**src/rtl/seq_det_pkg.sv**
```systemverilog
// Shared constants and helpers for the parametrised serial sequence detector.
package seq_det_pkg;

  localparam logic [3:0] DEF_PATTERN = 4'b1011;
  localparam int         DEF_CNT_W   = 8;

  // Width needed to count fill levels 0..len inclusive.
  function automatic int fill_w(input int len);
    return $clog2(len + 1);
  endfunction

endpackage

```
**src/rtl/seq_det_param_if.sv**
```systemverilog
// Stream, pattern-load and status signals of seq_det_param, bundled with master/slave views.
interface seq_det_param_if #(
  parameter int LEN   = 4,
  parameter int CNT_W = 8
);

  // PI is consumed on every rising clk edge where in_valid=1 and load=0; there is
  // no backpressure, so the detector accepts one bit per such cycle unconditionally.
  logic             in_valid;
  logic             PI;
  logic             ovl;
  logic             load;
  logic [LEN-1:0]   pat_in;
  logic             cnt_clr;
  logic             PO;
  logic [CNT_W-1:0] match_cnt;
  logic             busy;

  modport master (
    output in_valid, PI, ovl, load, pat_in, cnt_clr,
    input  PO, match_cnt, busy
  );

  modport slave (
    input  in_valid, PI, ovl, load, pat_in, cnt_clr,
    output PO, match_cnt, busy
  );

endinterface

```
**src/rtl/seq_match_counter.sv**
```systemverilog
// Saturating up-counter with a synchronous clear that wins over increment.
module seq_match_counter #(
  parameter int W = 8
) (
  input  logic         clk,
  input  logic         reset,
  input  logic         inc,
  input  logic         clr,
  output logic [W-1:0] count
);

  always_ff @(posedge clk or posedge reset) begin
    if (reset) begin
      count <= '0;
    end else if (clr) begin
      count <= '0;
    end else if (inc && (count != {W{1'b1}})) begin
      count <= count + 1'b1;
    end
  end

endmodule

```
**src/rtl/seq_det_param.sv**
```systemverilog
// Serial sequence detector with a runtime-loadable LEN-bit pattern, selectable overlap
// and a registered match pulse. Define SEQ_DET_CNT_EN to build the saturating match counter.
module seq_det_param
  import seq_det_pkg::*;
#(
  parameter int             LEN     = 4,
  parameter logic [LEN-1:0] DEF_PAT = LEN'(DEF_PATTERN),
  parameter int             CNT_W   = DEF_CNT_W
) (
  input  logic           clk,
  input  logic           reset,
  seq_det_param_if.slave bus
);

  localparam int FW = fill_w(LEN);
  typedef logic [FW-1:0] fill_t;
  localparam fill_t LEN_F = fill_t'(LEN);

  logic [LEN-1:0] pattern, pattern_d;
  logic [LEN-1:0] history, history_d;
  logic [LEN-1:0] hist_shift;
  fill_t          fill, fill_d, fill_inc;
  logic           po, po_d;
  logic           match;

  always_ff @(posedge clk or posedge reset) begin
    if (reset) begin
      pattern <= DEF_PAT;
      history <= '0;
      fill    <= '0;
      po      <= 1'b0;
    end else begin
      pattern <= pattern_d;
      history <= history_d;
      fill    <= fill_d;
      po      <= po_d;
    end
  end

  // Bits older than the fill level are stale, so a match also needs a full window.
  always_comb begin
    hist_shift = {history[LEN-2:0], bus.PI};
    fill_inc   = (fill == LEN_F) ? LEN_F : fill_t'(fill + 1'b1);
    match      = (hist_shift == pattern) && (fill >= fill_t'(LEN_F - 1'b1));
  end

  always_comb begin
    pattern_d = pattern;
    history_d = history;
    fill_d    = fill;
    po_d      = 1'b0;
    if (bus.load) begin
      pattern_d = bus.pat_in;
      history_d = '0;
      fill_d    = '0;
    end else if (bus.in_valid) begin
      history_d = hist_shift;
      po_d      = match;
      fill_d    = (match && !bus.ovl) ? '0 : fill_inc;
    end
  end

  assign bus.PO   = po;
  assign bus.busy = (fill < LEN_F);

`ifdef SEQ_DET_CNT_EN
  seq_match_counter #(
    .W (CNT_W)
  ) u_match_counter (
    .clk   (clk),
    .reset (reset),
    .inc   (po_d),
    .clr   (bus.cnt_clr),
    .count (bus.match_cnt)
  );
`else
  logic unused_cnt_clr;
  assign unused_cnt_clr = bus.cnt_clr;
  assign bus.match_cnt  = '0;
`endif

endmodule

```
**src/flat_wrapper.sv**
```systemverilog
// flat-port wrapper written by rule: the top's interface ports become plain ports
module seq_det_param_flat import seq_det_pkg::*;
#(
  parameter int             LEN     = 4,
  parameter logic [LEN-1:0] DEF_PAT = LEN'(DEF_PATTERN),
  parameter int             CNT_W   = DEF_CNT_W
)
  (clk, reset, bus_in_valid, bus_PI, bus_ovl, bus_load, bus_pat_in, bus_cnt_clr, bus_PO, bus_match_cnt, bus_busy);
  seq_det_param_if #(.LEN(LEN), .CNT_W(CNT_W)) bus_i ();
  input  logic clk;
  input  logic reset;
  input wire logic [$bits(bus_i.in_valid)-1:0] bus_in_valid;
  input wire logic [$bits(bus_i.PI)-1:0] bus_PI;
  input wire logic [$bits(bus_i.ovl)-1:0] bus_ovl;
  input wire logic [$bits(bus_i.load)-1:0] bus_load;
  input wire logic [$bits(bus_i.pat_in)-1:0] bus_pat_in;
  input wire logic [$bits(bus_i.cnt_clr)-1:0] bus_cnt_clr;
  output wire logic [$bits(bus_i.PO)-1:0] bus_PO;
  output wire logic [$bits(bus_i.match_cnt)-1:0] bus_match_cnt;
  output wire logic [$bits(bus_i.busy)-1:0] bus_busy;
  assign bus_i.in_valid = bus_in_valid;
  assign bus_i.PI = bus_PI;
  assign bus_i.ovl = bus_ovl;
  assign bus_i.load = bus_load;
  assign bus_i.pat_in = bus_pat_in;
  assign bus_i.cnt_clr = bus_cnt_clr;
  assign bus_PO = bus_i.PO;
  assign bus_match_cnt = bus_i.match_cnt;
  assign bus_busy = bus_i.busy;
  seq_det_param #(.LEN(LEN), .DEF_PAT(DEF_PAT), .CNT_W(CNT_W)) u_core (.clk(clk), .reset(reset), .bus(bus_i));
endmodule
```
**config.mk**
```make
export PLATFORM = ihp-sg13g2
export DESIGN_NAME = seq_det_param_flat
export DESIGN_NICKNAME = d
export VERILOG_FILES = /design/src/rtl/seq_det_pkg.sv /design/src/rtl/seq_det_param_if.sv /design/src/rtl/seq_match_counter.sv /design/src/rtl/seq_det_param.sv /design/src/flat_wrapper.sv
export SDC_FILE = /design/constraint.sdc
export NUM_CORES = 1
export LEC_CHECK = 0
export ABC_CLOCK_PERIOD_IN_PS = 2120
export BUFFER_PORTS_ARGS = -buffer_cell sg13g2_buf_2
export CORE_AREA = 20 20 83 86
export CTS_CLUSTER_DIAMETER = 60
export CTS_CLUSTER_SIZE = 5
export DETAILED_ROUTE_END_ITERATION = 8
export DIE_AREA = 0 0 103 106
export SYNTH_ARGS = -nofsm -noshare
export SYNTH_HDL_FRONTEND = slang
export SYNTH_SLANG_ARGS = --single-unit
```
**constraint.sdc**
```tcl
create_clock -name clk -period 2.12 [get_ports clk]
set_clock_uncertainty 0.2 [all_clocks]
set_input_delay 0 -clock clk [delete_from_list [all_inputs] [get_ports clk]]
set_output_delay 0 -clock clk [all_outputs]
set_load 0.02 [all_outputs]
```
* Yosys cells after proc, flatten, opt, wreduce, memory -nomap -nowiden *
Index checks and enable logic that the tools add are counted.
W data, S select, Z words.

word-level totals
  register bits after elaboration = 11
  output and inout port bits = 10
  word-level logic and storage cells = 21
  input port bits = 11

cells by class
  add/subtract/negate cells = 1
  reduce and logical (&&, ||, !) cells = 4
  equal/unequal tests = 2
  multiplexer cells = 8
  $lt $le $gt $ge = 2

operator list
  operator               number
  $mux W3                6
  $eq A4 B4 Y1           1
  $add A3 B1 Y3 const B  1
  $eq A3 B3 Y1 const B   1
  $ge A3 B2 Y1 const B   1
  $lt A3 B3 Y1 const B   1
  $logic_and A1 B1 Y1    2
  $mux W1                2
  $reduce_bool A2 Y1     1
  $logic_not A1 Y1       1

* Logic depth before layout (Yosys ltp) *
Gate-level depths: netlist of run 1.

  depth after elaboration = 6
  mapped depth = 3
  gate-level depth less buffers = 3

* Worst setup path after synthesis of run 1 *
No wires, ideal clock.

  path kind = register to register
  start point = reg u_core.history[1]
  end point = reg u_core.fill[1]
  setup time = 140 ps
  cell stages (with the launch flop) = 4
  buffers on the path = 0
  arrival = 578 ps
  clock period less this slack = 918 ps
  data required time = 1780 ps
  path slack = 1202 ps
  path through = dfrbpq_1 xor2_1 nor4_2 a221oi_1

on the way
  word-level cells in the longest chain between the ends = 6

ends and longest elaborated chain
  what                    line                 RTL
  start, declared         seq_det_param.sv:20  logic [LEN-1:0] history, history_d;
  start signal, assigned  seq_det_param.sv:34  history <= history_d;
  $eq A4 B4 Y1            seq_det_param.sv:44  match = (hist_shift == pattern) && (fill >= fill_t'(LEN_F - 1'b1));
  $logic_and A1 B1 Y1     seq_det_param.sv:44
  $logic_and A1 B1 Y1     seq_det_param.sv:59  fill_d = (match && !bus.ovl) ? '0 : fill_inc;
  $mux W3                 seq_det_param.sv:59
  $mux W3                 seq_det_param.sv:56  end else if (bus.in_valid) begin
  $mux W3                 seq_det_param.sv:52  if (bus.load) begin
  end signal, assigned    seq_det_param.sv:35  fill <= fill_d;
  end, declared           seq_det_param.sv:22  fill_t fill, fill_d, fill_inc;

Every way passes these cells. The select of a mux whose other input is x is not followed.
A chain may end at the register's enable or synchronous reset.

* Final worst setup path of run 1 *
  start point = in bus_in_valid
  end point = reg u_core.history[0]

on the way
  word-level cells in the longest chain between the ends = 1

ends and longest elaborated chain
  what                                 line                RTL
  start, declared                      flat_wrapper.sv:12  input wire logic [$bits(bus_i.in_valid)-1:0] bus_in_valid;
  $reduce_bool A2 Y1 (no source line)  -

Every way passes these cells.

==> results of run 1 <==
-- worst max path at each step --
stage,start,to,depth (start not counted)
after global routing,bus_in_valid,u_core.history[0]$_DFFE_PP0P_,6
after detailed placement,u_core.history[1]$_DFFE_PP0P_,u_core.fill[2]$_DFFE_PP0P_,3
after CTS,bus_in_valid,u_core.history[0]$_DFFE_PP0P_,6
after floorplan,u_core.history[1]$_DFFE_PP0P_,u_core.fill[1]$_DFFE_PP0P_,3
final,bus_in_valid,u_core.history[0]$_DFFE_PP0P_,6
after global placement,u_core.history[1]$_DFFE_PP0P_,u_core.fill[2]$_DFFE_PP0P_,3
-- critical path: cells and delay by family --
family | cells | cell delay [ns]
buf+inv | 4 | 0.95
simple gates | 1 | 0.08
compound gates | 1 | 0.08
-- cell families after synthesis --
logic type | after synthesis | synth area share (%)
and+or+nand+nor | 22 | 18.6
buffers and inverters | 12 | 8.75
AOI/OAI and AO/OA | 11 | 11.4
DFF | 11 | 53.0
xor gates and xnor gates | 4 | 5.71
muxes | 1 | 1.79
other | 1 | 0.714
-- power by group through the flow --
stage          Sequential (mW)  Clock, mW  Combinational (mW)
2_1_floorplan            0.297          0              0.0268
3_3_place_gp             0.299          0              0.0341
3_5_place_dp             0.299          0              0.0354
4_1_cts                  0.294     0.0773              0.0502
5_1_grt                  0.294     0.0906              0.0556
6_report                 0.294     0.0747              0.0511
-- layout make-up --
| class | instances | area [um2] |
|---|---|---|
| Timing Repair Buffer | 25 | 310 |
| Fill cell | 254 | 2440 |
| Clock inverter | 1 | 5.44 |
| Clock buffer | 3 | 27.2 |
| Inverter | 3 | 16.3 |
| Multi-Input combinational cell | 38 | 381 |
| Tie cell | 8 | 58.1 |
| Sequential cell | 11 | 539 |
-- layer usage --
layer	global-route usage (%)	vias up	wire length [um]
Metal1	-	254	-
Metal2	7.13	209	1090
Metal3	4.97	2	966
Metal4	0	0	15
Metal5	0	-	0
-- synth_stat cells (all sizes together) --
library cell  instances
a221oi                3
and2                  1
nor3                  3
nand2                10
nor2b                 1
inv                   3
xor2                  1
xnor2                 3
a21oi                 7
o21ai                 1
or2                   1
buf                   9
mux2                  1
nor2                  3
nor4                  1
nand2b                1
nand3                 1
dfrbpq               11
tielo                 1
-- cells in the final DEF, fill, tap and decap left out, drive strengths merged --
cell         netlist  layout
a21oi              7       7
a221oi             3       3
and2               1       1
buf                9      16
dfrbpq            11      11
dlygate4sd3        0      12
inv                3       4
mux2               1       1
nand2             10      10
nand2b             1       1
nand3              1       1
nor2               3       3
nor2b              1       1
nor3               3       3
nor4               1       1
o21ai              1       1
or2                1       1
tielo              1       8
xnor2              3       3
xor2               1       1
-- state kept, by name (all words and copies together) (netlist names) --
| signal | count |
|---|---|
| u_core.history | 3 |
| u_core.bus.PO | 1 |
| u_core.fill | 3 |
| u_core.pattern | 4 |
==> flow_summary_export.csv, run 1 <==
group,metric,value,unit
routing,dr_total_vias,465,
worst_hold_path,hold_start,"u_core.history[2]$_DFFE_PP0P_",
sta,fmax,0.801,GHz
synth,syn_avg_cell_area,16.4,um2
cells_and_area,drive_above_1_share,16.9,%
setup_path,r2r_cells,3,
die,n_tap_cell,0,
synth,syn-instance-count,62,
synth,post-synth-top-area-cell,"dfrbpq_1",
power,switchingPower,0.0748,mW
synth,synth_top_area_share,53.0,%
routing,drc,0,
sta,rsz0062_at_grt,"no",
synth,yosysSeqAreaShare,53.0,%
routing,postRouteWirelength,2.07,mm
routing,wire_per_inst,23.3,um
cells_and_area,fin_util,35.4,%
place,place_congestion,0.522,
sta,setup_tns,0,ns
power,vdd_drop_max,1.36,mV
place,dpl_cell_area,0.00111,mm2
power,p_int,0.345,mW
place,dp_cells,73,
cells_and_area,final_cells,89,
setup_path,end_kind,"flop",
sta,worst_slack,0.871,ns
grt,antenna_found_initial,0,
power,sw_frac_of_total,17.8,%
worst_hold_path,min_path_cells,2,
grt,grt_pass1_vias,523,
die,initial_core_util,26.9,%
die,num_rows,16,
sta,slew_violations,0,
grt,grt_pass1_wl,3.37,mm
clock_network,insertion_delay,0.17,ns
clock_network,cts.reportedPaths.clkPinSlew,0.07,ns
setup_path,crit_path_start_kind,"input port",
sta,period_share,58.9,%
power,power.density,314,mW/mm2
die,die_area,0.0109,mm2
power,combPwrFrac,12.2,%
setup_path,crit_type,"input port to flop",
grt,overflow,0,
worst_hold_path,holdPathEnd,"u_core.history[2]$_DFFE_PP0P_",
place,io_buffer_count,11,
cells_and_area,area_growth,31.6,%
synth,ys_warn_count,1,
worst_hold_path,min_path_type,"flop to flop",
setup_path,cpMaxStageDelayCell,"dlygate4sd3_1",
cells_and_area,diodes,0,
die,dieWidth,103,um
setup_path,cp_max_fo,7,
clock_network,cts_setup_buffers,0,
die,io_pins,21,
grt,grt_use_total,2.95,%
cells_and_area,fin_area,0.00134,mm2
setup_path,cp_slowest_stage_delay,0.37,ns
sta,drv_fanout,0,
run,cap_violations,0,
sta,whs,0.123,ns
synth,synthTopCellsByArea,"dfrbpq_1, nand2_1, a21oi_1",
setup_path,r2r_start,"u_core.history[0]$_DFFE_PP0P_",
clock_network,htreeDepth,1,
setup_path,worst-r2r-setup-slack,1.09,ns
clock_network,clock_sinks,11,
sta,setup_viol,0,
setup_path,r2r-end,"u_core.history[0]$_DFFE_PP0P_",
place,preCtsSetupSlack,1.10,ns
sta,hold_viol,0,
setup_path,cp_common_cell,"dlygate4sd3_1",
power,total_power,0.420,mW
power,leakage,157,nW
die,coreArea,0.00377,mm2
clock_network,hold_buffers,12,
outcome,status,"complete, no violations",
cells_and_area,final_net_count,101,
clock_network,cts_tree,"done",
routing,ant_nets,0,
setup_path,crit_arrival,1.11,ns
setup_path,cp_cell_sequence,"dlygate4sd3_1, buf_2, inv_1, nand2_1, a21oi_1, dlygate4sd3_1",
routing,dr.pass1.iters,2,
synth,yosys_register_bits,11,
sta,final.min_clock_period,1.25,ns
sta,tightest_slew,0.210,ns
clock_network,cts-root-buf,"buf_2",
routing,detail_route.vias_per_cell,5.22,
clock_network,cts.path.max_buffers,2,
grt,grt_max_degree,9,
power,clkPwrFrac,17.8,%
clock_network,post_cts_resized,0,
synth,synth_cell_types,20,
power,seq_power_share,70.0,%
sta,slew_headroom,91.6,%
clock_network,numCtsBuffers,3,
setup_path,required,1.98,ns
die,fp.dieH,106,um
synth,syn-cell-area,0.00102,mm2
routing,drt-initial-drc-count,16,
(Power assumes the default switching activity.)
==> run 2: changes to the inputs <==
--- a/config.mk
+++ b/config.mk
@@ -5,7 +5,7 @@
 export SDC_FILE = /design/constraint.sdc
 export NUM_CORES = 1
 export LEC_CHECK = 0
-export ABC_CLOCK_PERIOD_IN_PS = 2120
+export ABC_CLOCK_PERIOD_IN_PS = 1130
 export BUFFER_PORTS_ARGS = -buffer_cell sg13g2_buf_2
 export CORE_AREA = 20 20 83 86
 export CTS_CLUSTER_DIAMETER = 60
==> constraint.sdc (replaced) <==
create_clock -name clk -period 1.13 [get_ports clk]
set_clock_uncertainty 0.2 [all_clocks]
set_input_delay 0 -clock clk [delete_from_list [all_inputs] [get_ports clk]]
set_output_delay 0 -clock clk [all_outputs]
set_load 0.02 [all_outputs]
==> flow_summary_export.csv, run 2 (synthesis gave the netlist of run 1 again) <==
group,metric,value,unit
clock_network,numCtsBuffers,3,
run,cap_violations,0,
routing,dr.pass1.iters,4,
routing,drt-initial-drc-count,51,
place,io_buffer_count,11,
sta,worst_slack,0.0265,ns
place,place_congestion,0.522,
setup_path,worst-r2r-setup-slack,0.12,ns
die,dieWidth,103,um
die,die_area,0.0109,mm2
setup_path,crit_path_start_kind,"input port",
cells_and_area,final_cell_mix,"dlygate4sd3_1, buf_2, dfrbpq_1",
clock_network,cts.path.max_buffers,2,
setup_path,crit_type,"input port to flop",
place,place_hpwl,1.53,mm
power,power.density,568,mW/mm2
die,io_pins,21,
die,initial_core_util,26.9,%
cells_and_area,area_growth,38.6,%
die,fp.dieH,106,um
routing,detail_route.vias_per_cell,5.28,
clock_network,insertion_delay,0.16,ns
sta,period_share,97.7,%
die,coreArea,0.00377,mm2
grt,antenna_found_initial,0,
sta,hold_viol,0,
power,switchingPower,0.141,mW
place,dpl_cell_area,0.00112,mm2
power,leakage,153,nW
die,num_rows,16,
cells_and_area,fin_util,37.3,%
cells_and_area,regMostFlops,"u_core.pattern",
place,preCtsSetupSlack,0.0788,ns
outcome,status,"complete, no violations",
power,clkPwrFrac,17.3,%
setup_path,r2r-end,"u_core.fill[1]$_DFFE_PP0P_",
power,sw_frac_of_total,17.6,%
setup_path,r2r_start,"u_core.history[0]$_DFFE_PP0P_",
cells_and_area,drive_above_1_share,16.1,%
cells_and_area,reg_top3,"u_core.pattern (4), u_core.fill (3), u_core.history (3)",
clock_network,clock_sinks,11,
die,n_tap_cell,0,
sta,slew_headroom,90.7,%
clock_network,cts_setup_buffers,0,
setup_path,required,0.97,ns
power,vdd_drop_max,4.17,mV
sta,setup_tns,0,ns
clock_network,htreeDepth,1,
routing,drc,0,
grt,grt_pass1_vias,524,
routing,postRouteWirelength,2.12,mm
sta,tightest_slew,0.233,ns
setup_path,crit_start,"bus_in_valid",
setup_path,crit_arrival,0.95,ns
clock_network,cts.reportedPaths.clkPinSlew,0.07,ns
sta,slew_violations,0,
setup_path,cp_max_fo,7,
clock_network,cts-root-buf,"buf_2",
grt,grt_max_degree,9,
routing,ant_nets,0,
sta,setup_viol,0,
grt,overflow,0,
sta,drv_fanout,0,
grt,grt_use_total,2.94,%
worst_hold_path,min_path_type,"input port to asynchronous set/reset pin",
setup_path,r2r_cells,3,
cells_and_area,largest_register_ffs,4,
sta,final.min_clock_period,1.10,ns
cells_and_area,fin_area,0.00141,mm2
cells_and_area,final_net_count,105,
clock_network,cts_tree,"done",
grt,grt_pass1_wl,3.42,mm
power,total_power,0.800,mW
power,combPwrFrac,13.7,%
sta,fmax,0.906,GHz
power,p_int,0.659,mW
cells_and_area,final_common_cell,"dlygate4sd3_1",
cells_and_area,diodes,0,
power,seq_power_share,69.0,%
routing,wire_per_inst,22.8,um
routing,dr_total_vias,491,
setup_path,end_kind,"flop",
sta,rsz0062_at_grt,"no",
==> run 2: changes by cell type in the layout (fill, tap and decap cells not counted) <==
cell,before,now
buf_1,2,3
buf_2,14,13
buf_8,0,1
dlygate4sd3_1,12,15
==> run 2: worst max-delay path, cell delays in order <==
cell,delay [ns]
dlygate4sd3_1,0.37
buf_8,0.09
nand2_1,0.04
dlygate4sd3_1,0.38
a21oi_1,0.07
==> run 2: layer usage <==
| layer | GRT usage [%] | wire length, um |
|---|---|---|
| Metal5 | 0 | 0 |
| Metal3 | 4.51 | 974 |
| Metal2 | 7.72 | 1120 |
| Metal4 | 0 | 28 |
==> run 2: stage by stage <==
step / hold slack, ns / std cells
floorplan: -0.124 / 69
global placement: -0.0631 / 74
detailed placement: -0.0597 / 74
CTS: 0.0230 / 93
global route: 0.0266 / 93
finish: 0.0290 / 93
==> run 2: how the worst max path moves through the flow <==
stage	slack (ns)	cells after the start	end
6_report	0.03	5	u_core.history[0]$_DFFE_PP0P_
5_1_grt	0.001	5	u_core.fill[1]$_DFFE_PP0P_
4_1_cts	0.03	5	u_core.history[0]$_DFFE_PP0P_
3_5_place_dp	0.08	3	u_core.fill[1]$_DFFE_PP0P_
3_3_place_gp	0.15	3	u_core.fill[2]$_DFFE_PP0P_
2_1_floorplan	0.21	3	u_core.fill[1]$_DFFE_PP0P_
==> run 2: power groups by stage <==
stage          logic, mW  clock network [mW]  registers, mW
2_1_floorplan     0.0503                   0          0.558
3_3_place_gp      0.0644                   0          0.561
3_5_place_dp      0.0671                   0          0.561
4_1_cts            0.105               0.144          0.551
5_1_grt            0.119               0.162          0.552
6_report           0.110               0.138          0.552
==> run 2: repair_timing <==
item / CTS / global route
hold buffers: 15 / 0
endpoints found under the hold margin: 11 / 0
gates resized for setup: 0 / 2
endpoints found under the setup margin: 0 / 2
==> run 2: cell type report <==
| type | instances | area (um2) |
|---|---|---|
| clock inverters | 1 | 5.44 |
| tie cells | 8 | 58.1 |
| fillers | 252 | 2370 |
| multi-input cells | 38 | 381 |
| inverters | 3 | 16.3 |
| flip-flops and latches | 11 | 539 |
| clock buffers | 3 | 27.2 |
| repair buffers | 29 | 381 |
==> run 3: changes to the inputs <==
--- a/config.mk
+++ b/config.mk
@@ -12,6 +12,7 @@
 export CTS_CLUSTER_SIZE = 5
 export DETAILED_ROUTE_END_ITERATION = 8
 export DIE_AREA = 0 0 103 106
+export PLACE_DENSITY = 0.59
 export SYNTH_ARGS = -nofsm -noshare
 export SYNTH_HDL_FRONTEND = slang
 export SYNTH_SLANG_ARGS = --single-unit
==> flow_summary_export.csv, run 3 (synthesis gave the netlist of run 1 again) <==
group,metric,value,unit
outcome,status,"complete, no violations",
run,cap_violations,0,
grt,grt_max_degree,9,
setup_path,r2r_start,"u_core.pattern[1]$_DFFE_PP1P_",
setup_path,crit_end,"u_core.history[0]$_DFFE_PP0P_",
place,place_hpwl,1.51,mm
routing,postRouteWirelength,2.01,mm
die,coreArea,0.00377,mm2
clock_network,cts_tree,"done",
clock_network,cts-root-buf,"buf_2",
die,fp.dieH,106,um
cells_and_area,reg_top3,"u_core.pattern (4), u_core.fill (3), u_core.history (3)",
cells_and_area,final_common_cell,"buf_2",
cells_and_area,final_net_count,104,
routing,ant_nets,0,
sta,tightest_slew,0.200,ns
clock_network,cts_setup_buffers,0,
clock_network,cts.reportedPaths.clkPinSlew,0.06,ns
clock_network,cts.path.max_buffers,2,
grt,grt_pass1_vias,538,
sta,final.min_clock_period,1.11,ns
routing,drt-initial-drc-count,28,
place,io_buffer_count,11,
power,vdd_drop_max,6.29,mV
setup_path,r2r_cells,3,
grt,antenna_found_initial,0,
grt,grt_pass1_wl,3.25,mm
power,power.density,577,mW/mm2
setup_path,crit_start,"bus_in_valid",
die,io_pins,21,
cells_and_area,drive_above_1_share,17.4,%
setup_path,end_kind,"flop",
die,die_area,0.0109,mm2
die,n_tap_cell,0,
cells_and_area,diodes,0,
sta,setup_viol,0,
sta,slew_headroom,92.0,%
routing,metal3_length,1.10,mm
worst_hold_path,min_path_cells,2,
routing,metal2Wirelength,886,um
setup_path,worst-r2r-setup-slack,0.12,ns
cells_and_area,largest_register_ffs,4,
cells_and_area,final_cell_mix,"buf_2, dlygate4sd3_1, dfrbpq_1",
routing,dr_total_vias,481,
die,initial_core_util,26.9,%
setup_path,r2r-end,"u_core.pattern[1]$_DFFE_PP1P_",
routing,wire_per_inst,21.9,um
sta,setup_tns,0,ns
setup_path,required,0.98,ns
clock_network,clock_sinks,11,
power,total_power,0.796,mW
sta,drv_fanout,0,
sta,fmax,0.901,GHz
routing,drc,0,
sta,hold_viol,0,
die,num_rows,16,
clock_network,htreeDepth,1,
place,place_congestion,0.550,
cells_and_area,area_growth,35.7,%
setup_path,crit_path_start_kind,"input port",
setup_path,cp_max_fo,7,
routing,dr_wl_metal4,29,um
sta,rsz0062_at_grt,"no",
clock_network,numCtsBuffers,3,
power,leakage,155,nW
die,dieWidth,103,um
setup_path,crit_arrival,0.96,ns
sta,slew_violations,0,
setup_path,crit_type,"input port to flop",
worst_hold_path,min_path_type,"flop to flop",
grt,overflow,0,
routing,dr.pass1.iters,4,
cells_and_area,regMostFlops,"u_core.pattern",
grt,grt_use_total,2.85,%
routing,detail_route.vias_per_cell,5.23,
clock_network,insertion_delay,0.17,ns
sta,period_share,98.2,%
==> run 3: cell types whose count changed in the layout (fill, tap and decap cells not counted) <==
cell / previous run / this run
buf_2: 13 / 15
buf_1: 3 / 2
dlygate4sd3_1: 15 / 14
buf_8: 1 / 0
==> run 3: report_power, final <==
part / internal, mW / switching (mW)
combinational: 0.0583 / 0.0467
sequential: 0.541 / 0.0106
clock: 0.0558 / 0.0837
==> run 3: area by class of cell <==
type,instances,area [um2]
fill,259,2400
inverter,3,16.3
multi-input combinational,38,381
tie,8,58.1
clock buffer,3,27.2
clock inverter,1,5.44
timing repair buffer,28,352
sequential,11,539
==> run 3: how the worst min path moves through the flow <==
stage / startpoint / to / slack, ns
finish: u_core.history[2]$_DFFE_PP0P_ / u_core.history[2]$_DFFE_PP0P_ / 0.11
global route: u_core.history[2]$_DFFE_PP0P_ / u_core.history[2]$_DFFE_PP0P_ / 0.15
CTS: u_core.history[2]$_DFFE_PP0P_ / u_core.history[2]$_DFFE_PP0P_ / 0.12
detailed placement: bus_pat_in[3] / u_core.pattern[3]$_DFFE_PP1P_ / -0.06
global placement: bus_pat_in[0] / u_core.pattern[0]$_DFFE_PP1P_ / -0.06
floorplan: bus_pat_in[0] / u_core.pattern[0]$_DFFE_PP1P_ / -0.12
==> run 3: metrics by stage <==
step	util (%)	instance area, um2	hold WS [ns]	cells	setup slack [ns]
CTS	36.5	1380	0.117	92	0.0300
detailed placement	29.6	1120	-0.0634	74	0.115
floorplan	-	1070	-0.124	69	0.212
global placement	29.6	1120	-0.0632	74	0.142
finish	36.5	1380	0.115	92	0.0203
global route	36.5	1380	0.148	92	0.0208
==> run 3: timing repair <==
item / in CTS / in global routing
endpoints found under the setup margin: 0 / 0
hold buffers: 14 / 0
resized for setup: 0 / 0
endpoints found under the hold margin: 14 / 0
==> run 3: critical path, cell delays in order <==
cell and delay, ns:
dlygate4sd3_1 0.35, buf_2 0.11, nand2_1 0.05, dlygate4sd3_1 0.38, a21oi_1 0.06
==> run 3: routing by layer <==
layer	share of wire, %	vias to the layer above	track usage, %
Metal5	0	-	0
Metal4	1.4	0	0
Metal3	54	9	5.56
Metal2	44	211	5.84
Metal1	-	261	-
